## config.mk

```make
export PLATFORM = asap7
export DESIGN_NAME = hazard_ctrl
export DESIGN_NICKNAME = d
export VERILOG_FILES = /design/src/rtl/hazard_ctrl_pkg.sv /design/src/rtl/hazard_ctrl_sat_counter.sv /design/src/rtl/hazard_ctrl.sv
export SDC_FILE = /design/constraint.sdc
export NUM_CORES = 1
export LEC_CHECK = 0
export BUFFER_PORTS_ARGS = -buffer_cell BUFx4_ASAP7_75t_R
export CAP_MARGIN = 20
export CORE_MARGIN = 1
export CORE_UTILIZATION = 40
export CORNER = BC
export DETAILED_ROUTE_END_ITERATION = 6
export PLACE_DENSITY_LB_ADDON = 0.1
export SETUP_SLACK_MARGIN = 50.0
export SKIP_LAST_GASP = 1
export SLEW_MARGIN = 0
export SYNTH_ARGS = -nofsm -noshare
export SYNTH_HDL_FRONTEND = slang
export SYNTH_HIERARCHICAL = 1
export SYNTH_MINIMUM_KEEP_SIZE = 0
export SYNTH_SLANG_ARGS = --single-unit
export TNS_END_PERCENT = 30
```

## constraint.sdc

```tcl
# times in ps, capacitances in fF
create_clock -name clk -period 280 [get_ports clk]
set_input_delay 42 -clock clk [delete_from_list [all_inputs] [get_ports clk]]
set_output_delay 42 -clock clk [all_outputs]
set_load 0.5 [all_outputs]
```

## src/rtl/hazard_ctrl_pkg.sv

```systemverilog
// Shared pipeline definitions: FSM encoding, field widths and the control
// values a pipeline register loads when it is bubbled or flushed.
package hazard_ctrl_pkg;

  localparam int REG_ID_W = 3;
  localparam int PC_W     = 16;

  typedef enum logic {
    RUN   = 1'b0,
    STALL = 1'b1
  } hz_state_e;

  // Control fields carried by a NOP; bubble/flush force these into a register.
  localparam logic NOP_VALID   = 1'b0;
  localparam logic NOP_WR_EN   = 1'b0;
  localparam logic NOP_IS_LOAD = 1'b0;
  localparam logic NOP_BR      = 1'b0;

endpackage

```

## src/rtl/hazard_ctrl_sat_counter.sv

```systemverilog
// Event counter that saturates at all-ones instead of wrapping.
module sat_counter #(
  parameter int W = 16
) (
  input  logic         clk,
  input  logic         rst,
  input  logic         inc,
  input  logic         clr,
  output logic [W-1:0] cnt
);

  function automatic logic [W-1:0] sat_inc(input logic [W-1:0] v);
    return (&v) ? v : v + 1'b1;
  endfunction

  // Count events; clear has priority, value holds once all-ones is reached.
  always_ff @(posedge clk or posedge rst) begin
    if (rst)
      cnt <= '0;
    else if (clr)
      cnt <= '0;
    else if (inc)
      cnt <= sat_inc(cnt);
  end

endmodule

```

## src/rtl/hazard_ctrl.sv

```systemverilog
// Backward pipeline control: load-use stalls (optionally multi-cycle) and
// taken-branch flush/redirect, with saturating event counters.
module hazard_ctrl
  import hazard_ctrl_pkg::*;
#(
  parameter int STALL_CYCLES = 1,
  parameter int CNT_W        = 16
) (
  input  logic                clk,
  input  logic                rst,
  input  logic                rr_valid,
  input  logic [REG_ID_W-1:0] rr_src1,
  input  logic [REG_ID_W-1:0] rr_src2,
  input  logic                rr_use1,
  input  logic                rr_use2,
  input  logic                ex_valid,
  input  logic [REG_ID_W-1:0] ex_dest,
  input  logic                ex_wr_en,
  input  logic                ex_is_load,
  input  logic                ex_br_taken,
  input  logic [PC_W-1:0]     ex_br_target,
  output logic                pc_en,
  output logic                if_id_en,
  output logic                id_rr_en,
  output logic                rr_ex_bubble,
  output logic                flush_if_id,
  output logic                flush_id_rr,
  output logic                redirect_valid,
  output logic [PC_W-1:0]     redirect_pc,
  output logic [CNT_W-1:0]    stall_cnt,
  output logic [CNT_W-1:0]    flush_cnt
);

  // Remaining stall cycles loaded when a hazard is seen in RUN.
  localparam logic [2:0] STALL_LOAD = 3'(STALL_CYCLES - 1);

  hz_state_e  state;
  logic [2:0] stall_left;
  logic       lu_hit;
  logic       stall_inc;
  logic       flush_inc;

  // Register 0 gets no special treatment: a match on it is a real hazard.
  assign lu_hit = ex_valid & ex_is_load & ex_wr_en & rr_valid &
                  ((rr_use1 & (rr_src1 == ex_dest)) |
                   (rr_use2 & (rr_src2 == ex_dest)));

  // A stall event is counted only on its first cycle and only if no branch wins.
  assign stall_inc = (state == RUN) & lu_hit & ~ex_br_taken;
  assign flush_inc = ex_br_taken;

  // Mealy control outputs: branch beats stall, reset forces a safe NOP pipeline.
  always_comb begin
    pc_en          = 1'b1;
    if_id_en       = 1'b1;
    id_rr_en       = 1'b1;
    rr_ex_bubble   = 1'b0;
    flush_if_id    = 1'b0;
    flush_id_rr    = 1'b0;
    redirect_valid = 1'b0;
    redirect_pc    = '0;
    if (rst) begin
      pc_en        = 1'b0;
      if_id_en     = 1'b0;
      id_rr_en     = 1'b0;
      rr_ex_bubble = 1'b1;
      flush_if_id  = 1'b1;
      flush_id_rr  = 1'b1;
    end else if (ex_br_taken) begin
      // The stalled RR instruction is wrong-path; the flush discards it.
      redirect_valid = 1'b1;
      redirect_pc    = ex_br_target;
      flush_if_id    = 1'b1;
      flush_id_rr    = 1'b1;
      rr_ex_bubble   = 1'b1;
      if_id_en       = 1'b0;
      id_rr_en       = 1'b0;
    end else if ((state == STALL) || lu_hit) begin
      pc_en        = 1'b0;
      if_id_en     = 1'b0;
      id_rr_en     = 1'b0;
      rr_ex_bubble = 1'b1;
    end
  end

  // RUN/STALL sequencing; lu_hit is ignored while already stalling.
  always_ff @(posedge clk or posedge rst) begin
    if (rst) begin
      state      <= RUN;
      stall_left <= '0;
    end else if (ex_br_taken) begin
      state      <= RUN;
      stall_left <= '0;
    end else begin
      case (state)
        RUN: begin
          if (lu_hit && (STALL_CYCLES > 1)) begin
            state      <= STALL;
            stall_left <= STALL_LOAD;
          end
        end
        STALL: begin
          if (stall_left == 3'd1) begin
            state      <= RUN;
            stall_left <= '0;
          end else begin
            stall_left <= stall_left - 3'd1;
          end
        end
        default: begin
          state      <= RUN;
          stall_left <= '0;
        end
      endcase
    end
  end

  sat_counter #(.W(CNT_W)) u_stall_cnt (
    .clk (clk),
    .rst (rst),
    .inc (stall_inc),
    .clr (1'b0),
    .cnt (stall_cnt)
  );

  sat_counter #(.W(CNT_W)) u_flush_cnt (
    .clk (clk),
    .rst (rst),
    .inc (flush_inc),
    .clr (1'b0),
    .cnt (flush_cnt)
  );

endmodule

```

# After elaboration in Yosys (flattened, before gate mapping)
# Cells that the tools add are included.
[totals]
ff_bits = 36
inputBits = 34
output_inout_bits = 55
elab_cells = 48
[classes]
n_addsub = 3
eq_ne = 3
mux = 19
n_bitwise = 13
n_reduce_logical = 6
[ops]
columns = ["operator", "n"]
rows = [
  ["$add 16x1->16 const B", 2],
  ["$mux 16", 2],
  ["$reduce_and 16->1", 2],
  ["$mux 1", 14],
  ["$mux 3", 3],
  ["$and 1x1->1", 8],
  ["$eq 3x3->1", 2],
  ["$not 1->1", 4],
  ["$reduce_and 2->1", 2],
  ["$eq 3x1->1 const B", 1],
  ["$sub 3x1->3 const B", 1],
  ["$reduce_bool 2->1", 1],
  ["$logic_or 1x1->1", 1],
  ["$or 1x1->1", 1],
]

# Depth between registers and ports, before layout
# Gate-level depths: netlist of the first run.
[logic_depth]
depth_word = 8
depth_mapped = 9
ltp_nobuf = 8

# Hierarchy
# The synthesis of the first run kept the hierarchy.
[by_module_without_submodules]
columns = ["module", "n_inst", "cells_each", "area_each_um2"]
rows = [
  ["sat_counter", 2, 103, 14.347],
  ["hazard_ctrl", 1, 57, 6.765],
]

# Worst setup path after synthesis of the first run
# OpenSTA, ideal clock, no wires.
[synth_path]
path_kind = "input-to-reg"
startpoint = "input port ex_dest[0]"
endpoint = "register u_stall_cnt.cnt[6]"
setup_time_ps = 5.9
arrival_ps = 239.5
t_required_ps = 274.1
slack_ps = 34.7
path_stages = 9
cell_sequence = "XNOR2x2 AND4x1 OA21x2 AND3x2 BUFx2 INVx1 OR4x1 AO21x1 OA211x2"
[synth_via]
elab_chain_cells = 7
word_cells_on_any_way = 9
[synth_rtl]
columns = ["element", "line_no", "rtl"]
rows = [
  ["start: declaration", "hazard_ctrl.sv:17", "input logic [REG_ID_W-1:0] ex_dest,"],
  ["$eq 3x3->1, on equally long branches", "hazard_ctrl.sv:45, hazard_ctrl.sv:46", ""],
  ["$and 1x1->1, on equally long branches", "hazard_ctrl.sv:45, hazard_ctrl.sv:46", ""],
  ["$or 1x1->1 *", "hazard_ctrl.sv:45", "((rr_use1 & (rr_src1 == ex_dest)) |"],
  ["$and 1x1->1 *", "hazard_ctrl.sv:44", "assign lu_hit = ex_valid & ex_is_load & ex_wr_en & rr_valid &"],
  ["$and 1x1->1 * (2 in a row)", "hazard_ctrl.sv:49", "assign stall_inc = (state == RUN) & lu_hit & ~ex_br_taken;"],
  ["named net stall_inc", "hazard_ctrl.sv:40", "logic stall_inc;"],
  ["$reduce_and 2->1 (no source line) *", "--", ""],
  ["end signal: assignment", "hazard_ctrl_sat_counter.sv:23", "cnt <= sat_inc(cnt);"],
  ["end: declaration", "hazard_ctrl_sat_counter.sv:9", "output logic [W-1:0] cnt"],
]
# The timed path passes the listed nets; every way through them passes the cells marked *.
# A chain may end at the register's enable or synchronous reset.

# Final worst setup path of the first run
[layout_path]
startpoint = "register state"
endpoint = "output port rr_ex_bubble"
[layout_via]
elab_chain_cells = 4
[layout_rtl]
columns = ["element", "line_no", "rtl"]
rows = [
  ["start: declaration", "hazard_ctrl.sv:37", "hz_state_e state;"],
  ["start signal: assignment", "hazard_ctrl.sv:89", "state <= RUN;"],
  ["start signal: assignment", "hazard_ctrl.sv:92", "state <= RUN;"],
  ["start signal: assignment", "hazard_ctrl.sv:98", "state <= STALL;"],
  ["$logic_or 1x1->1", "hazard_ctrl.sv:78", "end else if ((state == STALL) || lu_hit) begin"],
  ["$mux 1", "hazard_ctrl.sv:78", ""],
  ["$mux 1", "hazard_ctrl.sv:69", "end else if (ex_br_taken) begin"],
  ["$mux 1", "hazard_ctrl.sv:62", "if (rst) begin"],
  ["end: declaration", "hazard_ctrl.sv:25", "output logic rr_ex_bubble,"],
]
# No other way between the ends.

==> impl_metrics.json, run 1 <==
{
  "outcome": "finished clean",
  "cts_buffers": 5,
  "rsz0062_at_grt": "no",
  "synth_comb_area_leader": "simple AND/OR/NAND/NOR gates",
  "io_buffers": 88,
  "cts_max_path_buffers": 2,
  "cts.sinks": 36,
  "final_common_cell": "BUFx4",
  "path_class": "register to output pin",
  "hold_slack_ps": 28.4,
  "place_congestion": 0.537,
  "fillers": 489,
  "use_m4_pct": 4.84,
  "dp_hpwl_microns": 599,
  "timing.fmax_mhz": 4500,
  "area_growth_pct": 34.8,
  "cp-start-kind": "register",
  "synth_largest_area_cell": "DFFASRHQNx1",
  "grt_pass1_vias": 2715,
  "peakVddDrop_v": 0.00242,
  "ant_nets": 0,
  "grt_util_m3_pct": 12.3,
  "clkTransAtPathRegs_ps": 27,
  "cts_root_buf": "BUFx2",
  "fin_crit_sh_pct": 79.4,
  "ys_types": 33,
  "synth_compound_area_share_pct": 18.6,
  "antennaDiodeCount": 0,
  "end_kind": "output pin",
  "die_w_microns": 11.4,
  "row_count": 34,
  "worst_pin_slew_ps": 104,
  "clock_latency_ps": 39,
  "vias_per_cell": 6.09,
  "wl_m4_microns": 97,
  "slew_viol_final": 0,
  "wl_m3_microns": 320,
  "arrival_ps": 180,
  "p_leak_uw": 0.0265,
  "cp_max_fo": 5,
  "synth_xor_area_share_pct": 3.70,
  "drt-pass1-iter-count": 2,
  "avgSynthCellArea_sq_um": 0.135,
  "skew_ps": 3.80,
  "grt_start_max_net_pins": 28,
  "multi_input_area_sq_um": 18.6,
  "ctsHoldBuffers": 0,
  "synth_simple_gate_area_share_pct": 30.2,
  "power.density_nw_per_um2": 6100,
  "ys_warn_count": 34,
  "vias": 2771,
  "syn_area_sq_um": 35.5,
  "slew_headroom_pct": 67.6,
  "mostFrequentLayoutCells": "88 x BUFx4, 40 x INVx1, 36 x DFFASRHQNx1, 36 x TIEHIx1, 33 x AND3x1",
  "yosys_register_bits": 36,
  "drive_gt1_share_pct": 41.3,
  "overflow": 0,
  "grt_usage_pct": 6.95,
  "synth_fa_ha_area_share_pct": 0,
  "dieArea_sq_um": 130,
  "dp.cells": 447,
  "grt_busiest_layer": "M2",
  "ctsResizeCount": 0,
  "route.detailed.drc": 0,
  "setup_tns_ps": 0,
  "ff_latch_area_sq_um": 13.6,
  "m2_usage_pct": 15.5,
  "cp.required_ps": 238,
  "period_minus_slack_ps": 222,
  "cts_setup_buffers": 0,
  "wl_per_cell_microns": 1.63,
  "initial_core_util_pct": 41.3,
  "cap_violations": 0,
  "die_y_microns": 11.4,
  "min-delay-path-class": "input pin to asynchronous set/reset pin",
  "coreArea_sq_um": 85.8,
  "initialDrtViolationCount": 103,
  "cts_tree": "done",
  "yosys.area.top_type_share_pct": 38.5,
  "grt_pass1_wl_microns": 1210,
  "setup_violations": 0,
  "synthCells": 263,
  "htree_levels": 2,
  "synth_area_leaders": "DFFASRHQNx1 38%, AND3x1 8.1%, INVx1 5.1%",
  "stdcell_count": 455,
  "hold_viol_final": 0,
  "final_nets": 420,
  "wirelength_microns": 740,
  "synth_seq_area_share_pct": 38.5,
  "io_pins": 89,
  "m2_length_microns": 302
}
==> metrics by stage <==
step	worst slack [ps]	total power, uW	utilization, %	cell area, sq um
2_1_floorplan	52.0	142	-	37.3
3_3_place_gp	27.2	172	54.9	47.0
3_5_place_dp	25.2	172	54.9	47.0
4_1_cts	56.4	295	55.7	47.8
5_1_grt	50.5	303	55.7	47.8
6_report	57.8	291	55.7	47.8
==> layout make-up <==
type,count,area share [%]
tie cells,44,4.03
repair buffers,89,19.0
multi-input cells,169,38.9
clock buffers,6,1.25
inverters,41,3.81
well taps,68,4.15
clock inverters,2,0.335
flip-flops and latches,36,28.5
==> worst paths after layout <==
| check | slack (ps) | to | cells after the start | from |
|---|---|---|---|---|
| worst max-delay path | 58 | rr_ex_bubble | 4 | state |
| worst min-delay path | 28 | state | 2 | rst |
| worst max register to register | 58 | u_stall_cnt/cnt[1] | 4 | u_stall_cnt/cnt[0] |
| worst min register to register | 42 | u_flush_cnt/cnt[15] | 1 | u_flush_cnt/cnt[15] |
| max in group asynchronous | 226 | u_stall_cnt/cnt[9] | 2 | rst |
| min in group clk | 40 | u_flush_cnt/cnt[2] | 3 | ex_br_taken |
==> sequential cells by signal, indices dropped and copies added, names as in the netlist <==
signal	count
state	1
u_flush_cnt/cnt	16
u_stall_cnt/cnt	16
stall_left	3
==> where the power goes <==
group	leakage [uW]	switching (uW)	internal, uW
logic	0.0224	27.6	34.9
registers	0.00359	0.924	106
clock network	0.000560	69.5	52.6
==> per-layer routing <==
layer | up-vias | part of all wire [%]
M1 | 1106 | -
M2 | 1468 | 41
M3 | 165 | 43
M4 | 32 | 13
M5 | 0 | 2.7
M6 | 0 | 0
M7 | - | 0
==> kinds of logic (layout without fill, tap and decap cells) <==
logic type	Yosys count	after routing
other cells	4	44
simple gates	109	109
buf+inv	54	138
flops	36	36
compound gates	52	52
xor+xnor	8	8
==> cells in the mapped netlist <==
master	instances
AND3x2	5
AOI21x1	5
OA211x2	8
TIELOx1	1
BUFx6f	4
AND4x1	3
NAND3x1	2
AO21x1	14
NOR2x1	11
OR2x4	3
XNOR2x1	2
DFFASRHQNx1	36
AOI211x1	3
OR3x2	2
INVx1	41
BUFx2	9
OR3x1	5
XOR2x2	1
OR4x2	6
OAI21x1	4
OA21x2	10
AO31x2	6
AND2x2	5
OR5x1	4
NAND2x1	7
TIEHIx1	3
NOR3x1	4
AND4x2	2
OR4x1	10
AND3x1	33
OR2x2	7
OA31x2	2
XNOR2x2	5
==> critical path: stages (launching register included) <==
cell and delay (ps):
DFFASRHQNx1 52, INVx1 20, OR3x1 27, OR2x4 24, BUFx4 18
Note: power is estimated with default switching activity, not from simulation.
==> inputs of run 2 (changes only) <==
==> constraint.sdc (replaced) <==
# times in ps, capacitances in fF
create_clock -name clk -period 220 [get_ports clk]
set_input_delay 33 -clock clk [delete_from_list [all_inputs] [get_ports clk]]
set_output_delay 33 -clock clk [all_outputs]
set_load 0.5 [all_outputs]
==> run 2 against run 1 <==
Compared with the run above: register-to-register slack worse by 32 ps; sequential power rose by 26%; global-route usage is 0.52 points higher; total power increased by 31%; sequential share of layout area is 3.3 points lower; non-clock buffer count increased by 58; wire length grew 11%; worst hold slack got worse by 5.3 ps; clock skew increased by 0.18 ps; critical endpoint is now u_flush_cnt/cnt[5]; largest power group unchanged.
==> impl_metrics.json, run 2 (same netlist as run 1, synthesis figures left out) <==
{
  "postPlaceCellArea_sq_um": 49.1,
  "cts_tree": "done",
  "final_common_cell": "BUFx4",
  "timing.fmax_mhz": 5180,
  "peakVddDrop_v": 0.00293,
  "p_leak_uw": 0.0364,
  "io_buffers": 88,
  "r2r-start": "u_flush_cnt/cnt[13]",
  "power.density_nw_per_um2": 7060,
  "route.detailed.drc": 0,
  "setup_tns_ps": 0,
  "dp.cells": 470,
  "die_y_microns": 11.4,
  "slew_viol_final": 0,
  "cp.required_ps": 255,
  "cts.sinks": 36,
  "grt_util_m3_pct": 14.1,
  "fin_crit_sh_pct": 87.8,
  "grt_pass1_wl_microns": 1320,
  "grt_start_max_net_pins": 19,
  "min-delay-path-class": "input pin to asynchronous set/reset pin",
  "fillers": 488,
  "initialDrtViolationCount": 19,
  "cap_violations": 0,
  "hold_slack_ps": 23.1,
  "wl_m4_microns": 104,
  "setup_violations": 0,
  "cp-start-kind": "register",
  "io_pins": 89,
  "ff_latch_area_sq_um": 13.6,
  "dp_hpwl_microns": 623,
  "end_kind": "register",
  "period_minus_slack_ps": 193,
  "m2_length_microns": 318,
  "rsz0062_at_grt": "yes",
  "skew_ps": 3.98,
  "vias_per_cell": 6.04,
  "grt_usage_pct": 7.47,
  "slew_headroom_pct": 67.6,
  "ctsHoldBuffers": 0,
  "arrival_ps": 229,
  "htree_levels": 2,
  "coreArea_sq_um": 85.8,
  "multi_input_area_sq_um": 19.2,
  "stdcell_count": 513,
  "wirelength_microns": 823,
  "grt_pass1_vias": 2931,
  "outcome": "finished clean",
  "die_w_microns": 11.4,
  "mostFrequentLayoutCells": "79 x BUFx4, 55 x BUFx3, 39 x INVx1, 36 x DFFASRHQNx1, 36 x TIEHIx1",
  "wl_m3_microns": 377,
  "row_count": 34,
  "cts_max_path_buffers": 2,
  "vias": 3099,
  "path_class": "register to register",
  "drive_gt1_share_pct": 50.6,
  "m2_usage_pct": 16.2,
  "r2r_setup_slack_ps": 27,
  "clock_latency_ps": 39,
  "largest_registers": "u_flush_cnt/cnt (16), u_stall_cnt/cnt (16), stall_left (3)",
  "fin_area_sq_um": 54.0,
  "rr_worst_depth": 5,
  "grt_busiest_layer": "M2",
  "initial_core_util_pct": 41.3,
  "cts_root_buf": "BUFx2",
  "area_growth_pct": 52.3,
  "total_power_uw": 381,
  "drt-pass1-iter-count": 4,
  "hold_viol_final": 0,
  "ant_nets": 0,
  "antennaDiodeCount": 0,
  "clkTransAtPathRegs_ps": 27,
  "cts_buffers": 5,
  "rr_endpoint": "u_flush_cnt/cnt[5]",
  "wl_per_cell_microns": 1.60,
  "worst_pin_slew_ps": 104,
  "dieArea_sq_um": 130,
  "use_m4_pct": 4.66,
  "cp_max_fo": 7,
  "place_congestion": 0.523,
  "final_nets": 478,
  "overflow": 0
}
-- run 2: repair_timing --
action / in CTS / in global routing
setup endpoints to repair: 43 / 58
pin swaps: 26 / 28
resized for setup: 15 / 11
setup buffers: 26 / 9
-- run 2: cell type report --
| cell class | count | share of cell area, % |
|---|---|---|
| clock buffer | 7 | 1.32 |
| clock inverter | 1 | 0.135 |
| inverter | 41 | 3.46 |
| multi-input combinational | 169 | 35.5 |
| sequential | 36 | 25.3 |
| tap | 68 | 3.67 |
| tie | 44 | 3.56 |
| timing repair buffer | 147 | 27.0 |
-- run 2: layer usage --
layer / share of wire, % / up-vias
M4: 13 / 36
M5: 2.7 / 0
M3: 46 / 187
M2: 39 / 1656
M1: - / 1220
M7: 0 / -
M6: 0 / 0
-- run 2: worst max-delay path: stages, from the launching register on --
cell,delay [ps]
DFFASRHQNx1,53
OR4x2,35
OR4x2,43
BUFx3,19
AO31x2,13
OA211x2,24
-- run 2: worst max path at each step --
stage	start	end	slack [ps]	cells after the start
global route	state	rr_ex_bubble	23	4
floorplan	ex_dest[2]	u_stall_cnt/cnt[6]	3	9
detailed placement	ex_dest[2]	u_stall_cnt/cnt[6]	-13	9
global placement	ex_dest[2]	u_stall_cnt/cnt[6]	-11	9
finish	u_flush_cnt/cnt[13]	u_flush_cnt/cnt[5]	27	5
CTS	state	rr_ex_bubble	25	4
-- run 2: where the power goes --
part	leakage [uW]	switching, uW	internal [uW]
logic	0.0322	36.6	48.4
registers	0.00359	0.777	135
clock network	0.000571	86.4	74.0
-- run 2: through the flow --
stage | worst slack [ps] | util (%)
finish | 26.8 | 63.0
detailed placement | -13.4 | 57.3
CTS | 25.2 | 61.5
global route | 23.2 | 63.0
floorplan | 2.87 | -
global placement | -10.7 | 57.3
==> inputs of run 3 (changes only) <==
--- a/config.mk
+++ b/config.mk
@@ -5,6 +5,7 @@
 export SDC_FILE = /design/constraint.sdc
 export NUM_CORES = 1
 export LEC_CHECK = 0
+export ABC_AREA = 1
 export BUFFER_PORTS_ARGS = -buffer_cell BUFx4_ASAP7_75t_R
 export CAP_MARGIN = 20
 export CORE_MARGIN = 1
==> run 3 against run 2 <==
Compared with the run above: clock-buffer cell count rose by 1; register-to-register slack hardly changed; total power is 31% higher; largest cell class unchanged; wire length rose by 21%; first-iteration DRC count increased by 95%; synthesized cell count is 45% higher; critical path type unchanged.
==> impl_metrics.json, run 3 <==
{
  "outcome": "finished clean",
  "io_buffers": 88,
  "mostFrequentLayoutCells": "89 x BUFx4, 57 x NOR2x1, 52 x INVx1, 50 x NAND2x1, 39 x BUFx3",
  "wirelength_microns": 998,
  "slowest_stage": "DFFASRHQNx1",
  "cts_root_buf": "BUFx4",
  "stdcell_count": 627,
  "drt-pass1-iter-count": 4,
  "grt_pass1_vias": 3576,
  "synth_compound_area_share_pct": 15.4,
  "final_nets": 582,
  "area_growth_pct": 42.2,
  "power.density_nw_per_um2": 7680,
  "skew_ps": 3.09,
  "synth_fa_ha_area_share_pct": 0,
  "wl_m3_microns": 534,
  "row_count": 39,
  "synth_common_cells": "63 x NOR2x1, 61 x NAND2x1, 58 x INVx1",
  "cpPeakStageDelay_ps": 51,
  "hold_slack_ps": 9.03,
  "ys_types": 26,
  "dp.cells": 590,
  "htree_levels": 2,
  "initial_core_util_pct": 40.6,
  "period_minus_slack_ps": 192,
  "r2r_setup_slack_ps": 28,
  "cap_violations": 0,
  "path_cells": "INVx2 > BUFx6f > NOR2x2 > AND2x4 > INVx3 > AOI21x1 > BUFx3 > INVx3 > BUFx12f > NAND2x2 > AOI21x1",
  "largest_registers": "u_flush_cnt/cnt (16), u_stall_cnt/cnt (16), stall_left (3)",
  "fin_util_pct": 57.8,
  "synth_ff_type": "DFFASRHQNx1",
  "grt_pass1_wl_microns": 1640,
  "cts_buffers": 5,
  "synth_seq_area_share_pct": 30.0,
  "arrival_ps": 222,
  "place_congestion": 0.538,
  "die_y_microns": 12.7,
  "clkTransAtPathRegs_ps": 16,
  "synth_largest_area_cell": "DFFASRHQNx1",
  "postPlaceCellArea_sq_um": 59.3,
  "dp_hpwl_microns": 794,
  "overflow": 0,
  "cp_max_fo": 6,
  "io_pins": 89,
  "synthArstFlopShare_pct": 100,
  "yosys.area.top_type_share_pct": 30.0,
  "route.detailed.drc": 0,
  "vias_per_cell": 5.81,
  "wl_per_cell_microns": 1.59,
  "slew_viol_final": 0,
  "vias": 3642,
  "final_common_cell": "BUFx4",
  "path_class": "register to register",
  "synthCells": 381,
  "cts_max_path_buffers": 2,
  "drive_gt1_share_pct": 39.2,
  "grt_usage_pct": 7.68,
  "p_leak_uw": 0.0410,
  "cp-start-kind": "register",
  "ctsHoldBuffers": 0,
  "ys_warn_count": 34,
  "fin_area_sq_um": 64.7,
  "synth_area_leaders": "DFFASRHQNx1 30%, NOR2x1 12%, NAND2x1 12%",
  "avgSynthCellArea_sq_um": 0.119,
  "rsz0062_at_grt": "yes",
  "wl_m4_microns": 53,
  "post-synth-top-count-cell": "NOR2x1",
  "fillers": 640,
  "hold_viol_final": 0,
  "cp.required_ps": 249,
  "syn_area_sq_um": 45.5,
  "coreArea_sq_um": 112,
  "peakVddDrop_v": 0.00328,
  "slew_headroom_pct": 66.1,
  "yosys_register_bits": 36,
  "grt_start_max_net_pins": 22,
  "cts_tree": "done",
  "antennaDiodeCount": 0,
  "synth_comb_area_leader": "simple AND/OR/NAND/NOR gates",
  "top_layer_used": "M5",
  "initialDrtViolationCount": 37,
  "m2_length_microns": 362,
  "end_kind": "register",
  "ant_nets": 0,
  "min-delay-path-class": "input pin to asynchronous set/reset pin",
  "dieArea_sq_um": 160,
  "synth_simple_gate_area_share_pct": 37.9,
  "total_power_uw": 497,
  "worst_pin_slew_ps": 109,
  "timing.fmax_mhz": 5200,
  "fin_crit_sh_pct": 87.4,
  "clock_latency_ps": 43,
  "synth_xor_area_share_pct": 7.95,
  "die_w_microns": 12.7,
  "setup_violations": 0,
  "cts.sinks": 36
}
==> run 3: timing repair <==
item                       CTS  global route
gates resized for setup     27             8
setup buffers               21             6
pin swaps                   13             9
setup endpoints to repair   50            57
gates cloned                 1             1
==> run 3: cell families (layout without fill, tap and decap cells) <==
logic type	count (synthesis)	count (layout)
buffers and inverters	74	208
other	4	38
XOR/XNOR	22	22
AND/OR/NAND/NOR	183	183
flip-flops	36	36
AO/OA/AOI/OAI	62	62
==> run 3: path summary, 6_finish.rpt <==
kind	endpoint	from	cells after the start
max	u_stall_cnt/cnt[14]	state	11
min	state	rst	2
max reg2reg	u_stall_cnt/cnt[14]	state	11
min reg2reg	u_stall_cnt/cnt[15]	u_stall_cnt/cnt[15]	1
max in group asynchronous	u_stall_cnt/cnt[15]	rst	2
min in group clk	state	ex_br_taken	3
==> run 3: layout make-up <==
class | count | area, sq um | share of cell area, %
Multi-Input combinational cell | 267 | 28.9 | 44.6
Sequential cell | 36 | 13.6 | 21.1
Timing Repair Buffer | 137 | 14.1 | 21.9
Inverter | 63 | 2.97 | 4.60
Tap cell | 78 | 2.27 | 3.52
Clock buffer | 8 | 1.15 | 1.78
Tie cell | 38 | 1.66 | 2.57
==> run 3: critical path, delay by kind of cell (launching register included) <==
| family | cells | cell delay, ps |
|---|---|---|
| AND/OR/NAND/NOR | 3 | 30 |
| buffers and inverters | 6 | 77 |
| AO/OA/AOI/OAI | 2 | 18 |
| flip-flops | 1 | 51 |
==> run 3: metrics by stage <==
stage / setup TNS (ps) / worst slack [ps]
after floorplan: 0 / 26.9
after global placement: 0 / 1.75
after detailed placement: -0.168 / -0.168
after CTS: 0 / 27.8
after global routing: 0 / 22.1
final: 0 / 27.8
==> run 3: power by group <==
group          internal (uW)  switching [uW]
clock network            136            88.5
logic                   68.1            62.6
registers                140            2.44
total                    344             154
==> run 3: layer usage <==
layer	vias up	GRT usage, %
M6	0	0
M5	0	2.76
M2	1968	15.2
M7	-	0
M3	156	17.2
M4	68	1.89
M1	1450	-
